[config.mk]
export PLATFORM = asap7
export DESIGN_NAME = lfsr_solver_arbiter
export DESIGN_NICKNAME = d
export VERILOG_FILES = /design/src/rtl/lfsr_solver_arbiter.sv
export SDC_FILE = /design/constraint.sdc
export NUM_CORES = 1
export LEC_CHECK = 0
export BUFFER_PORTS_ARGS = -buffer_cell BUFx2_ASAP7_75t_R
export CAP_MARGIN = 20
export CORE_MARGIN = 1
export CORE_UTILIZATION = 23
export CORNER = TC
export CTS_CLUSTER_SIZE = 16
export DETAILED_ROUTE_END_ITERATION = 8
export GPL_TIMING_DRIVEN = 0
export REMOVE_ABC_BUFFERS = 1
export SLEW_MARGIN = 40
export SYNTH_ARGS = -nofsm -noshare
export SYNTH_HDL_FRONTEND = slang
export SYNTH_SLANG_ARGS = --single-unit
[constraint.sdc]
# times in ps, capacitances in fF
create_clock -name clk_96MHz -period 350 [get_ports clk_96MHz]
set_input_delay 70 -clock clk_96MHz [delete_from_list [all_inputs] [get_ports clk_96MHz]]
set_output_delay 70 -clock clk_96MHz [all_outputs]
set_load 3 [all_outputs]
[src/rtl/lfsr_solver_arbiter.sv]
// Round-robin arbiter that shares one polynomial_finder between three requesters,
// latching each job's operands and sequencing the finder's enable/ready handshake.
`timescale 1ns/1ps

package lfsr_solver_arbiter_pkg;
  localparam int unsigned TS_W   = 24;
  localparam int unsigned DATA_W = 17;

  typedef struct packed {
    logic [TS_W-1:0]   ts_a;
    logic [TS_W-1:0]   ts_b;
    logic [DATA_W-1:0] data_a;
    logic [DATA_W-1:0] data_b;
  } job_t;
endpackage

module lfsr_solver_arbiter
  import lfsr_solver_arbiter_pkg::*;
#(
  parameter int unsigned timeout_ticks = 50000
) (
  input  logic              clk_96MHz,
  input  logic              reset,
  input  logic [2:0]        req,
  input  logic [TS_W-1:0]   ts_a_0,
  input  logic [TS_W-1:0]   ts_a_1,
  input  logic [TS_W-1:0]   ts_a_2,
  input  logic [TS_W-1:0]   ts_b_0,
  input  logic [TS_W-1:0]   ts_b_1,
  input  logic [TS_W-1:0]   ts_b_2,
  input  logic [DATA_W-1:0] data_a_0,
  input  logic [DATA_W-1:0] data_a_1,
  input  logic [DATA_W-1:0] data_a_2,
  input  logic [DATA_W-1:0] data_b_0,
  input  logic [DATA_W-1:0] data_b_1,
  input  logic [DATA_W-1:0] data_b_2,
  output logic [2:0]        grant,
  output logic [2:0]        done,
  output logic [DATA_W-1:0] result_polynomial,
  output logic [DATA_W-1:0] result_iteration,
  output logic              result_error,
  output logic [7:0]        error_count,
  output logic              finder_enable,
  output logic [TS_W-1:0]   finder_ts_last_data,
  output logic [TS_W-1:0]   finder_ts_last_data1,
  output logic [DATA_W-1:0] finder_decoded_data,
  output logic [DATA_W-1:0] finder_decoded_data1,
  input  logic              finder_ready,
  input  logic [DATA_W-1:0] finder_polynomial,
  input  logic [DATA_W-1:0] finder_iteration
);

  localparam int unsigned N_REQ = 3;
  localparam int unsigned CNT_W = 17;
  localparam int unsigned ERR_W = 8;

  typedef enum logic [2:0] {IDLE, LAUNCH, BUSY, FAIL, RELEASE} state_t;

  state_t             state, state_n;
  logic [1:0]         ptr, ptr_n;
  logic [1:0]         win, rr_idx;
  logic               win_vld;
  logic [CNT_W-1:0]   cnt, cnt_n, cnt_inc;
  logic               tmo_hit;
  job_t               job, job_n, job_sel;
  logic [N_REQ-1:0]   grant_n, done_n;
  logic               enable_n, err_n;
  logic [DATA_W-1:0]  poly_n, iter_n;
  logic [ERR_W-1:0]   ecnt_n, ecnt_sat;

  assign finder_ts_last_data  = job.ts_a;
  assign finder_ts_last_data1 = job.ts_b;
  assign finder_decoded_data  = job.data_a;
  assign finder_decoded_data1 = job.data_b;

  assign tmo_hit  = (32'(cnt) + 32'd1) >= timeout_ticks;
  assign cnt_inc  = (32'(cnt) < timeout_ticks) ? cnt + CNT_W'(1) : cnt;
  assign ecnt_sat = (error_count == '1) ? error_count : error_count + ERR_W'(1);

  // Scan ptr+3 down to ptr+1 so the highest-priority requester is assigned last.
  always_comb begin
    win     = ptr;
    win_vld = 1'b0;
    rr_idx  = ptr;
    for (int k = N_REQ; k >= 1; k--) begin
      rr_idx = 2'((32'(ptr) + 32'(k)) % N_REQ);
      if (req[rr_idx]) begin
        win     = rr_idx;
        win_vld = 1'b1;
      end
    end
  end

  always_comb begin
    case (win)
      2'd1:    job_sel = '{ts_a: ts_a_1, ts_b: ts_b_1, data_a: data_a_1, data_b: data_b_1};
      2'd2:    job_sel = '{ts_a: ts_a_2, ts_b: ts_b_2, data_a: data_a_2, data_b: data_b_2};
      default: job_sel = '{ts_a: ts_a_0, ts_b: ts_b_0, data_a: data_a_0, data_b: data_b_0};
    endcase
  end

  // Next state and next values of every registered output.
  always_comb begin
    state_n  = state;
    ptr_n    = ptr;
    cnt_n    = cnt;
    job_n    = job;
    grant_n  = grant;
    done_n   = '0;
    enable_n = finder_enable;
    poly_n   = result_polynomial;
    iter_n   = result_iteration;
    err_n    = result_error;
    ecnt_n   = error_count;
    case (state)
      IDLE: begin
        if (win_vld) begin
          state_n  = LAUNCH;
          grant_n  = N_REQ'(1) << win;
          ptr_n    = win;
          job_n    = job_sel;
          cnt_n    = '0;
          enable_n = 1'b1;
        end
      end
      LAUNCH: begin
        enable_n = 1'b1;
        cnt_n    = cnt_inc;
        if (!finder_ready)  state_n = BUSY;
        else if (tmo_hit)   state_n = FAIL;
      end
      BUSY: begin
        enable_n = 1'b1;
        cnt_n    = cnt_inc;
        if (finder_ready) begin
          done_n  = grant;
          state_n = RELEASE;
          if (finder_polynomial == '0) begin
            err_n  = 1'b1;
            poly_n = '0;
            iter_n = '0;
            ecnt_n = ecnt_sat;
          end else begin
            err_n  = 1'b0;
            poly_n = finder_polynomial;
            iter_n = finder_iteration;
          end
        end else if (tmo_hit) begin
          state_n = FAIL;
        end
      end
      FAIL: begin
        done_n  = grant;
        err_n   = 1'b1;
        poly_n  = '0;
        iter_n  = '0;
        ecnt_n  = ecnt_sat;
        state_n = RELEASE;
      end
      RELEASE: begin
        enable_n = 1'b0;
        grant_n  = '0;
        state_n  = IDLE;
      end
      default: state_n = IDLE;
    endcase
  end

  always_ff @(posedge clk_96MHz) begin
    if (reset) begin
      state             <= IDLE;
      ptr               <= 2'd2;
      cnt               <= '0;
      job               <= '0;
      grant             <= '0;
      done              <= '0;
      finder_enable     <= 1'b0;
      result_polynomial <= '0;
      result_iteration  <= '0;
      result_error      <= 1'b0;
      error_count       <= '0;
    end else begin
      state             <= state_n;
      ptr               <= ptr_n;
      cnt               <= cnt_n;
      job               <= job_n;
      grant             <= grant_n;
      done              <= done_n;
      finder_enable     <= enable_n;
      result_polynomial <= poly_n;
      result_iteration  <= iter_n;
      result_error      <= err_n;
      error_count       <= ecnt_n;
    end
  end

endmodule

Yosys cells after proc, flatten, opt, wreduce, memory -nomap -nowiden:

Cells that the tools add are included.

* bits in writable memories: 0
* bits in registers: 154
* memories kept: 0
* ROM bits: 0
* input bits: 286
* logic and storage cells: 93
* latch bits: 0

* bitwise logic cells: 0
* shift-type cells: 1
* eq/ne operators: 11
* muxes and demuxes: 40
* divide/modulo/power cells: 3
* multipliers: 0
* reductions and logical operators: 13
* add/subtract/negate cells: 6
* order comparisons: 5

Operators by type and width (count)
* $pmux 82 s2: 1
* $mux 17: 6
* $pmux 17 s2: 3
* $mod 32x2->32 const B: 3
* $mux 8: 3
* $add 17x1->18 const B: 1
* $ge 18x16->1 const B: 1
* $mux 3: 6
* $add 17x1->17 const B: 1
* $logic_not 17->1: 1
* $lt 17x16->1 const B: 1
* $pmux 8 s2: 1
* $pmux 3 s2: 2
* $pmux 3 s4: 1
* $lt 2x3->1 const B: 3
* $mux 1: 9
* $add 8x1->8 const B: 1
* $eq 8x8->1 const B: 1
* $reduce_and 2->1: 4
* $add 2x2->3 const B: 2
* $bmux 1 s2: 3
* $eq 3x2->1 const B: 2
* $mux 2: 3
* $ne 2x2->1 const B: 3
* 14 further kinds: 17

Depth between registers and ports, before layout:

Gate-level depths: netlist (run 1).

* word-level depth: 10
* mapped depth: 9
* gate-level depth less buffers: 6

Least setup slack after synthesis (run 1):

OpenSTA, ideal clock, no wires.

* path kind: reg2reg
* start: reg cnt[4]
* end: reg state[0]
* library setup time: 17.1 ps
* arrival: 282.7 ps
* data required time: 332.9 ps
* slack: 50.2 ps
* buffers on the path: 0
* period minus slack after synthesis: 299.8 ps
* cell stages (with the launch flop): 7
* cells stage by stage: DFFHQNx1 -> OR5x1 -> OR5x1 -> OR2x2 -> OA21x2 -> OAI21x1 -> AO21x2

* longest elaborated chain between the ends: 5
* elaborated cells between the ends (all ways): 6

RTL lines
* start: declaration: line 63 `logic [CNT_W-1:0] cnt, cnt_n, cnt_inc;`
* start signal: assignment: line 185 `cnt <= cnt_n;`
* $add 17x1->18 *: line 76 `assign tmo_hit = (32'(cnt) + 32'd1) >= timeout_ticks;`
* $ge 18x16->1 *: line 76
* $mux 3 *
* $mux 3, on equally long branches
* $pmux 3 s4 *
* end signal: assignment: line 183 `state <= state_n;`
* end: declaration: line 59 `state_t state, state_n;`

Every way passes the cells marked *; elsewhere a longest branch is shown, timed or not.
A chain may end at the register's enable or synchronous reset.

Worst setup path after layout (run 1):

* start: reg ptr[0]
* end: reg job, in the netlist finder_ts_last_data[20]

* longest elaborated chain between the ends: 9
* elaborated cells between the ends (all ways): 22

RTL lines
* start: declaration: line 60 `logic [1:0] ptr, ptr_n;`
* start signal: assignment: line 184 `ptr <= ptr_n;`
* $add 2x2->3: line 86 `rr_idx = 2'((32'(ptr) + 32'(k)) % N_REQ);`
* $mod 32x2->32: line 86
* $bmux 1 s2: line 87 `if (req[rr_idx]) begin`
* $mux 1 (not written as such): line 87
* $mux 2 (3 in series): line 87
* $eq 2x2->1 or $eq 2x1->1 (tied branches): line 95 `case (win)`
* $pmux 82 s2: line 95
* end signal: assignment: line 186 `job <= job_n;`
* end: declaration: line 65 `job_t job, job_n, job_sel;`

Parallel ways exist; a longest one is shown, timed or not. The select of a mux whose other input is x is not followed.

==> reports/qor.yml, run 1 <==
layout:
  diodes: 0
  drive_gt1_frac: 0.368
  nFillCells: 2490
  layout_commonest_cell: "BUFx2"
  stdcell_count: 1719
  nets: 1820
  layout_common_cells: "BUFx2 (418), INVx1 (318), DFFHQNx1 (152), AO21x1 (102)"
  fin_area_sq_um: 172
  area_delta_synth_final_pct: 35.1
placement:
  place_area_sq_um: 163
  hpwl_um: 2990
  placed_cells: 1678
  gp_congestion: 0.572
  port_buffers: 417
power:
  power_leakage_nw: 147
  ir_drop_mv: 3.33
  finalPower_mw: 1.89
  pwr_density_cell_mw_per_mm2: 11000
sta:
  rsz0062_at_grt: "true"
  setup_viol: 1
  tightest_slew_ps: 126
  finalHoldViolations: 0
  clock_skew_ps: 9.46
  fmax_ghz: 2.85
  maxSlewHeadroom: 0.605
  setup_tns_ps: -0.777
  setup_slack_ps: -0.777
  min_period_over_period: 1.00
  fin_crit_ps: 351
  worst_hold_slack_ps: 14.0
  maxSlewViolCount: 0
logic_synthesis:
  synth.distinct_cells: 36
  synthXorXnorAreaFrac: 0.00516
  synthCells: 1134
  synth-compound-area-share: 0.317
  async_flop_share: 0
  syn_area_per_cell_sq_um: 0.112
  yosys.area_share.adder: 0.00103
  synth_top_flop_cell: "DFFHQNx1"
  ys_warn_count: 1
  synth-simple-area-share: 0.166
  synth_comb_area_leader: "compound AO/OA/AOI/OAI gates"
  ys_ff_latch: 154
  yosysSeqAreaShare: 0.353
  netlist_area_sq_um: 127
clocking:
  cts_max_level: 4
  clk_pin_slew_ps: 15
  cts_root_buf: "BUFx8"
  tritoncts: "built"
  clock-sinks: 154
  clk_path_buf_depth: 2
  cts_hold_buf: 0
  numCtsBuffers: 17
  insertion_delay_ps: 81
outcome:
  status: "complete, but fails checks"
  violations: "setup timing"
setup_path:
  worstPathArrival_ps: 421
  end_kind: "register"
  rrSetupSlack_ps: -0.8
  cp.required_ps: 421
  r2r-end: "finder_ts_last_data[20]$_SDFFE_PP0P_"
  crit_fanout: 15
  criticalPathCategory: "reg -> reg"
  cp-startpoint: "ptr[0]$_SDFFE_PP0P_"
  crit_path_start_kind: "register"
  r2r-start: "ptr[0]$_SDFFE_PP0P_"
  r2r.worst_path.cells: 10
grt:
  overflow: 0
  grt_first_pass_wirelength_um: 5610
  first_global_vias: 11000
  grt_usage: 0.0685
  grt_start_max_net_pins: 39
flow_run:
  maxCapViolations: 0
route:
  vias: 11000
  ant_nets: 0
  dr.pass1.iters: 4
  drc_errors: 0
  wl_per_cell_um: 2.15
  drt_iter0_drc: 189
  wirelength_um: 3690
  post_drt_via_cell_ratio: 6.42
floorplanning:
  die_w_um: 25.5
  row_count: 86
  io_pins: 418
  start_util: 0.233
  die-area_sq_um: 650
  fp.dieH_um: 25.5
  core_area_sq_um: 544
min_path:
  holdCritPathClass: "in -> reg"
  holdPathStages: 4
  hold_path_end: "finder_ts_last_data[14]$_SDFFE_PP0P_"
  min_from: "ts_a_2[14]"
repair_timing:
action                     CTS  global route
setup endpoints to repair   53            43
gates resized for setup      4             1
setup buffers                5             4
cell type report:
class                           count  area [sq um]  share of cell area
Multi-Input combinational cell    582          62.3               0.363
Clock buffer                       22          6.21              0.0362
Sequential cell                   154          44.9               0.262
Inverter                          319          14.0              0.0814
Tap cell                          172          5.02              0.0292
Clock inverter                     10          1.18             0.00688
Timing Repair Buffer              460          38.1               0.222
state kept, by name, indices dropped and copies added, names as in the netlist, 8 cells and up:
| name | cells |
|---|---|
| finder_decoded_data | 17 |
| finder_ts_last_data | 24 |
| error_count | 8 |
| result_iteration | 17 |
| finder_decoded_data1 | 17 |
| result_polynomial | 17 |
| finder_ts_last_data1 | 24 |
| cnt | 17 |
routing by layer:
| metal | routed length, um | vias up | global-route usage | part of all wire |
|---|---|---|---|---|
| M1 | - | 4506 | - | - |
| M2 | 1350 | 5569 | 0.137 | 0.37 |
| M3 | 1640 | 731 | 0.128 | 0.44 |
| M4 | 491 | 229 | 0.0475 | 0.13 |
| M5 | 211 | 0 | 0.0259 | 0.057 |
| M6 | 0 | 0 | 0 | 0 |
| M7 | 0 | - | 0 | 0 |
Yosys cell counts, drive strengths merged (8+ instances only):
library cell  count  area share
AO22             17       0.018
AO21            105       0.073
BUF              79       0.048
OA21             10      0.0080
DFFHQN          154        0.35
OR3              19       0.013
OAI21            12       0.011
NAND2            19       0.013
INV             319        0.11
AO32             18       0.017
AND4              8      0.0064
AOI21            89       0.082
AO221            83       0.095
AND2             45       0.031
AND3             19       0.013
NOR2             89       0.061
OR4              18       0.014
critical path, stage by stage (launching register included):
cell and delay (ps):
DFFHQNx2 60, BUFx6f 21, MAJx2 25, OA21x2 30, BUFx12f 25, BUFx12 32
BUFx12f 26, BUFx12 32, NOR2x1 14, AO221x1 38, AOI21x1 14
cells by family after synthesis:
group	Yosys count
adders and majority gates	1
AOI/OAI and AO/OA	345
buffers and inverters	398
xor gates and xnor gates	4
DFF	154
and+or+nand+nor	232
worst max path at each step:
stage	endpoint	slack, ps
6_report	finder_ts_last_data[20]$_SDFFE_PP0P_	-0.8
5_1_grt	finder_ts_last_data[20]$_SDFFE_PP0P_	-1
4_1_cts	finder_ts_last_data[20]$_SDFFE_PP0P_	0.2
3_5_place_dp	finder_ts_last_data[20]$_SDFFE_PP0P_	-41
3_3_place_gp	cnt[3]$_SDFFE_PP0P_	-330
2_1_floorplan	finder_decoded_data1[0]$_SDFFE_PP0P_	-183
stage by stage:
step	setup WS, ps	utilization
2_1_floorplan	-183	-
3_3_place_gp	-330	0.287
3_5_place_dp	-41.1	0.300
4_1_cts	0.166	0.315
5_1_grt	-1.04	0.316
6_report	-0.777	0.316
where the power goes:
group          internal (mW)  total (mW)  leakage (nW)  switching, mW
sequential             0.608       0.640          34.6         0.0319
clock                  0.391       0.642          10.9          0.250
combinational          0.279       0.605           102          0.326
total                   1.28        1.89           147          0.608
Power figures use the tool's default switching activity.
==> inputs of run 2 (changes only) <==
--- a/config.mk
+++ b/config.mk
@@ -13,6 +13,7 @@
 export CTS_CLUSTER_SIZE = 16
 export DETAILED_ROUTE_END_ITERATION = 8
 export GPL_TIMING_DRIVEN = 0
+export RECOVER_POWER = 25
 export REMOVE_ABC_BUFFERS = 1
 export SLEW_MARGIN = 40
 export SYNTH_ARGS = -nofsm -noshare
==> reports/qor.yml, run 2 (synthesis gave the netlist of run 1 again) <==
outcome:
  status: "complete, but fails checks"
  violations: "setup timing"
grt:
  overflow: 0  # unchanged
  first_global_vias: 11000  # unchanged
  grt_usage: 0.0685  # unchanged
  grt_first_pass_wirelength_um: 5610  # unchanged
  grt_start_max_net_pins: 39  # unchanged
power:
  ir_drop_mv: 3.33  # about the same
  internal-power_mw: 1.28  # about the same
  combinationalPowerShare: 0.320  # about the same
  sw_frac_of_total: 0.322  # about the same
  seq_power_share: 0.340  # about the same
  p_sw_mw: 0.608  # about the same
  pwr_density_cell_mw_per_mm2: 11000  # about the same
  pwr-share-clk: 0.340  # about the same
  power_leakage_nw: 147  # -0.36%
route:
  wirelength_um: 3690  # about the same
  ant_nets: 0  # unchanged
  wl_per_cell_um: 2.15  # about the same
  drt_iter0_drc: 202  # +6.9%
  drc_errors: 0  # unchanged
  vias: 11000  # -0.091%
  post_drt_via_cell_ratio: 6.41  # about the same
  dr.pass1.iters: 4  # unchanged
sta:
  fmax_ghz: 2.85  # about the same
  min_period_over_period: 1.00  # about the same
  maxSlewHeadroom: 0.606  # about the same
  maxSlewViolCount: 0  # unchanged
  rsz0062_at_grt: "true"
  setup_tns_ps: -0.779  # -0.00230 ps
  setup_viol: 1  # unchanged
  setup_slack_ps: -0.779  # -0.00230 ps
  clock_skew_ps: 9.64  # +0.183 ps
  fin_crit_ps: 351  # +0.00230 ps
  tightest_slew_ps: 126  # -0.131 ps
  finalHoldViolations: 0  # unchanged
setup_path:
  end_kind: "register"
  cp.required_ps: 421  # about the same
  crit_path_start_kind: "register"
  crit_fanout: 15  # unchanged
  worstPathArrival_ps: 421  # about the same
  criticalPathCategory: "reg -> reg"
  rrSetupSlack_ps: -0.8  # about the same
clocking:
  cts_hold_buf: 0  # unchanged
  insertion_delay_ps: 81  # about the same
  tritoncts: "built"
  numCtsBuffers: 17  # unchanged
  clk_path_buf_depth: 2  # unchanged
  clock-sinks: 154  # unchanged
  cts_max_level: 4  # unchanged
  cts_root_buf: "BUFx8"
  clk_pin_slew_ps: 15  # about the same
layout:
  diodes: 0  # unchanged
  area_delta_synth_final_pct: 34.9
  layout_commonest_cell: "BUFx2"
  nets: 1820  # unchanged
  nFillCells: 2490  # unchanged
  layout_common_cells: "BUFx2 (419), INVx1 (318), DFFHQNx1 (152), AO21x1 (102)"
  seqCellArea_sq_um: 44.9  # unchanged
  drive_gt1_frac: 0.368  # unchanged
  multi_input_area_sq_um: 62.3  # about the same
floorplanning:
  core_area_sq_um: 544  # unchanged
  die-area_sq_um: 650  # unchanged
  row_count: 86  # unchanged
  fp.dieH_um: 25.5  # unchanged
  start_util: 0.233  # unchanged
  io_pins: 418  # unchanged
  die_w_um: 25.5  # unchanged
placement:
  port_buffers: 417  # unchanged
  dp_worst_setup_slack_ps: -41.1  # unchanged
  hpwl_um: 2990  # unchanged
  gp_congestion: 0.572  # unchanged
min_path:
  holdCritPathClass: "in -> reg"
flow_run:
  maxCapViolations: 0  # unchanged
==> run 2: cell types whose count changed in the layout (fill, tap and decap cells not counted) <==
cell and change:
BUFx16f -1, AND2x4 -1, AND2x2 +1, BUFx2 +1
==> run 2: layer usage <==
metal  global-route usage  routed length, um  vias to the layer above
M2                  0.137               1350                     5560
M7                      0                  0                        -
M5                 0.0259                211                        0
M1                      -                  -                     4506
M6                      0                  0                        0
M3                  0.128               1640                      730
M4                 0.0475                490                      229
==> run 2: layout make-up <==
type,count,area share
inverters,319,0.0816
flip-flops and latches,154,0.262
repair buffers,460,0.221
well taps,172,0.0293
clock inverters,10,0.00689
clock buffers,22,0.0362
multi-input cells,582,0.363
==> run 2: final timing paths <==
check,depth (start not counted),endpoint,from
worst max-delay path,10,finder_ts_last_data[20]$_SDFFE_PP0P_,ptr[0]$_SDFFE_PP0P_
worst min-delay path,4,finder_ts_last_data[14]$_SDFFE_PP0P_,ts_a_2[14]
worst max register to register,10,finder_ts_last_data[20]$_SDFFE_PP0P_,ptr[0]$_SDFFE_PP0P_
worst min register to register,2,done[0]$_SDFF_PP0_,grant[0]$_SDFFE_PP0P_
==> run 2: worst max-delay path, stage by stage, from the launching register on <==
cell and delay (ps):
DFFHQNx2 60, BUFx6f 21, MAJx2 25, OA21x2 30, BUFx12f 25, BUFx12 32
BUFx12f 26, BUFx12 32, NOR2x1 14, AO221x1 38, AOI21x1 14
==> run 2: per-stage QoR <==
stage	power, mW	instance area (sq um)	util	std cells	hold slack (ps)
final	1.88	171	0.315	1719	14.0
after global routing	1.95	171	0.315	1719	9.26
after CTS	1.90	171	0.315	1715	16.3
after detailed placement	1.26	163	0.300	1678	58.9
after global placement	1.21	156	0.287	1644	60.2
after floorplan	1.02	121	-	1055	55.8
==> run 2: power by group through the flow <==
stage / Sequential [mW] / Clock, mW / Combinational, mW
after CTS: 0.641 / 0.652 / 0.607
after floorplan: 0.651 / 0 / 0.367
final: 0.640 / 0.641 / 0.603
after global placement: 0.655 / 0 / 0.558
after detailed placement: 0.656 / 0 / 0.600
after global routing: 0.642 / 0.673 / 0.637
==> run 2: repair_timing <==
item	in CTS	in global routing
setup buffers	5	4
endpoints found under the setup margin	53	43
resized for setup	4	1
==> inputs of run 3 (changes only) <==
--- a/config.mk
+++ b/config.mk
@@ -7,12 +7,15 @@
 export LEC_CHECK = 0
 export BUFFER_PORTS_ARGS = -buffer_cell BUFx2_ASAP7_75t_R
 export CAP_MARGIN = 20
+export CELL_PAD_IN_SITES_DETAIL_PLACEMENT = 2
+export CELL_PAD_IN_SITES_GLOBAL_PLACEMENT = 2
 export CORE_MARGIN = 1
 export CORE_UTILIZATION = 23
 export CORNER = TC
 export CTS_CLUSTER_SIZE = 16
 export DETAILED_ROUTE_END_ITERATION = 8
 export GPL_TIMING_DRIVEN = 0
+export PLACE_DENSITY_LB_ADDON = 0.1
 export RECOVER_POWER = 25
 export REMOVE_ABC_BUFFERS = 1
 export SLEW_MARGIN = 40
==> reports/qor.yml, run 3 (synthesis gave the netlist of run 1 again) <==
outcome:
  status: "finished, final reports clean"
placement:
  port_buffers: 417  # unchanged
  hpwl_um: 3690  # +24%
  place_area_sq_um: 164  # +0.54%
  gp_congestion: 0.551  # -3.8%
layout:
  nets: 1835  # +0.82%
  layout_commonest_cell: "BUFx2"
  seqCellArea_sq_um: 45.0  # about the same
  drive_gt1_frac: 0.378  # +0.00927
  area_delta_synth_final_pct: 37.4
  multi_input_area_sq_um: 62.5  # +0.33%
  fin_area_sq_um: 175  # +1.9%
  nFillCells: 3281  # +32%
  diodes: 0  # unchanged
  layout_common_cells: "BUFx2 (416), INVx1 (317), DFFHQNx1 (149), AO21x1 (102), AOI21x1 (89)"
sta:
  finalHoldViolations: 0  # unchanged
  setup_viol: 0  # -1
  clock_skew_ps: 9.25  # -0.385 ps
  maxSlewHeadroom: 0.604  # -0.00165
  fin_crit_ps: 338  # -12.9 ps
  min_period_over_period: 0.965  # -0.0369
  fmax_ghz: 2.96  # +3.8%
  tightest_slew_ps: 127  # +0.527 ps
  maxSlewViolCount: 0  # unchanged
floorplanning:
  fp.dieH_um: 25.5  # unchanged
  core_area_sq_um: 544  # unchanged
  io_pins: 418  # unchanged
  row_count: 86  # unchanged
  die-area_sq_um: 650  # unchanged
  start_util: 0.233  # unchanged
  die_w_um: 25.5  # unchanged
setup_path:
  crit_path_top_delay_cell: "DFFHQNx2"
  path_cells: "AND3x4, AND2x6, BUFx12, BUFx12f, BUFx12, BUFx10, BUFx12, AOI21x1"
  criticalPathCategory: "reg -> reg"
  cpMostUsedCell: "BUFx12"
  worstPathArrival_ps: 402  # -20 ps
  cp.required_ps: 414  # -7 ps
  max_stage_delay_ps: 62  # +2 ps
  end_kind: "register"
  crit_fanout: 13  # -2
  crit_path_start_kind: "register"
route:
  route.m3.wl_um: 1900  # +16%
  post_drt_via_cell_ratio: 6.47  # +0.95%
  dr.pass1.iters: 4  # unchanged
  wirelength_um: 4590  # +24%
  drt-m2-wl_um: 1730  # +28%
  ant_nets: 0  # unchanged
  route.m4.wl_um: 585  # +19%
  drc_errors: 0  # unchanged
  vias: 11200  # +1.8%
  drt_iter0_drc: 199  # -1.5%
  wl_per_cell_um: 2.64  # +23%
power:
  power_leakage_nw: 151  # +2.9%
  pwr_density_cell_mw_per_mm2: 11000  # +0.37%
  finalPower_mw: 1.93  # +2.3%
  ir_drop_mv: 3.32  # -0.55%
clocking:
  numCtsBuffers: 17  # unchanged
  cts_max_level: 4  # unchanged
  tritoncts: "built"
  clk_path_buf_depth: 2  # unchanged
  insertion_delay_ps: 84  # +3 ps
  clk_pin_slew_ps: 14  # about the same
  clock-sinks: 154  # unchanged
  cts_root_buf: "BUFx8"
  cts_hold_buf: 0  # unchanged
grt:
  grt_usage: 0.0851  # +0.0167
  first_global_vias: 11600  # +5.1%
  overflow: 0  # unchanged
  grt_start_max_net_pins: 40  # +2.6%
  grt_first_pass_wirelength_um: 6690  # +19%
flow_run:
  maxCapViolations: 0  # unchanged
min_path:
  holdCritPathClass: "in -> reg"
==> run 3: critical path: cells and delay by family, from the launching register on <==
| kind | cells | cell delay, ps |
|---|---|---|
| DFF | 1 | 62 |
| buffers and inverters | 5 | 153 |
| and+or+nand+nor | 2 | 69 |
| AOI/OAI and AO/OA | 1 | 13 |
==> run 3: final cells by class <==
class                      count  area share
clock inverter                11      0.0117
multi-input combinational    582       0.358
sequential                   154       0.258
timing repair buffer         475       0.230
inverter                     319      0.0802
clock buffer                  21      0.0341
tap                          172      0.0287
==> run 3: metal layers <==
layer | global-route usage | vias to the layer above
M1 | - | 4536
M7 | 0 | -
M4 | 0.0640 | 269
M5 | 0.0434 | 6
M6 | 0 | 0
M2 | 0.168 | 5834
M3 | 0.149 | 582
==> run 3: path summary, 6_finish.rpt <==
check,end,depth (start not counted),slack [ps],start
max reg2reg,finder_decoded_data1[8]$_SDFFE_PP0P_,8,12,state[2]$_SDFFE_PP0P_
min,result_iteration[9]$_SDFFE_PP0P_,3,22,finder_iteration[9]
max,finder_decoded_data1[8]$_SDFFE_PP0P_,8,12,state[2]$_SDFFE_PP0P_
min reg2reg,result_error$_SDFFE_PP0P_,1,60,result_error$_SDFFE_PP0P_
==> run 3: per-stage QoR <==
| step | worst slack [ps] | util | hold WS, ps | TNS (ps) | cells |
|---|---|---|---|---|---|
| finish | 12.1 | 0.321 | 22.2 | 0 | 1734 |
| floorplan | -183 | - | 55.8 | -15894 | 1055 |
| global route | -0.400 | 0.321 | 14.3 | -0.802 | 1734 |
| CTS | 3.82 | 0.318 | 17.5 | 0 | 1725 |
| global placement | -363 | 0.287 | 60.0 | -44673 | 1644 |
| detailed placement | -72.0 | 0.302 | 60.4 | -2577 | 1683 |
==> run 3: report_power, final <==
| part | internal [mW] | total (mW) | switching, mW | leakage, nW |
|---|---|---|---|---|
| logic | 0.298 | 0.643 | 0.345 | 105 |
| clock network | 0.378 | 0.646 | 0.267 | 10.8 |
| registers | 0.608 | 0.639 | 0.0303 | 34.7 |
| total | 1.28 | 1.93 | 0.642 | 151 |
==> run 3: what timing repair did <==
action / 4_1_cts / 5_1_grt
resized for setup: 9 / 13
setup buffers: 11 / 7
gates cloned: 0 / 2
endpoints found under the setup margin: 61 / 57
pin swaps: 1 / 1
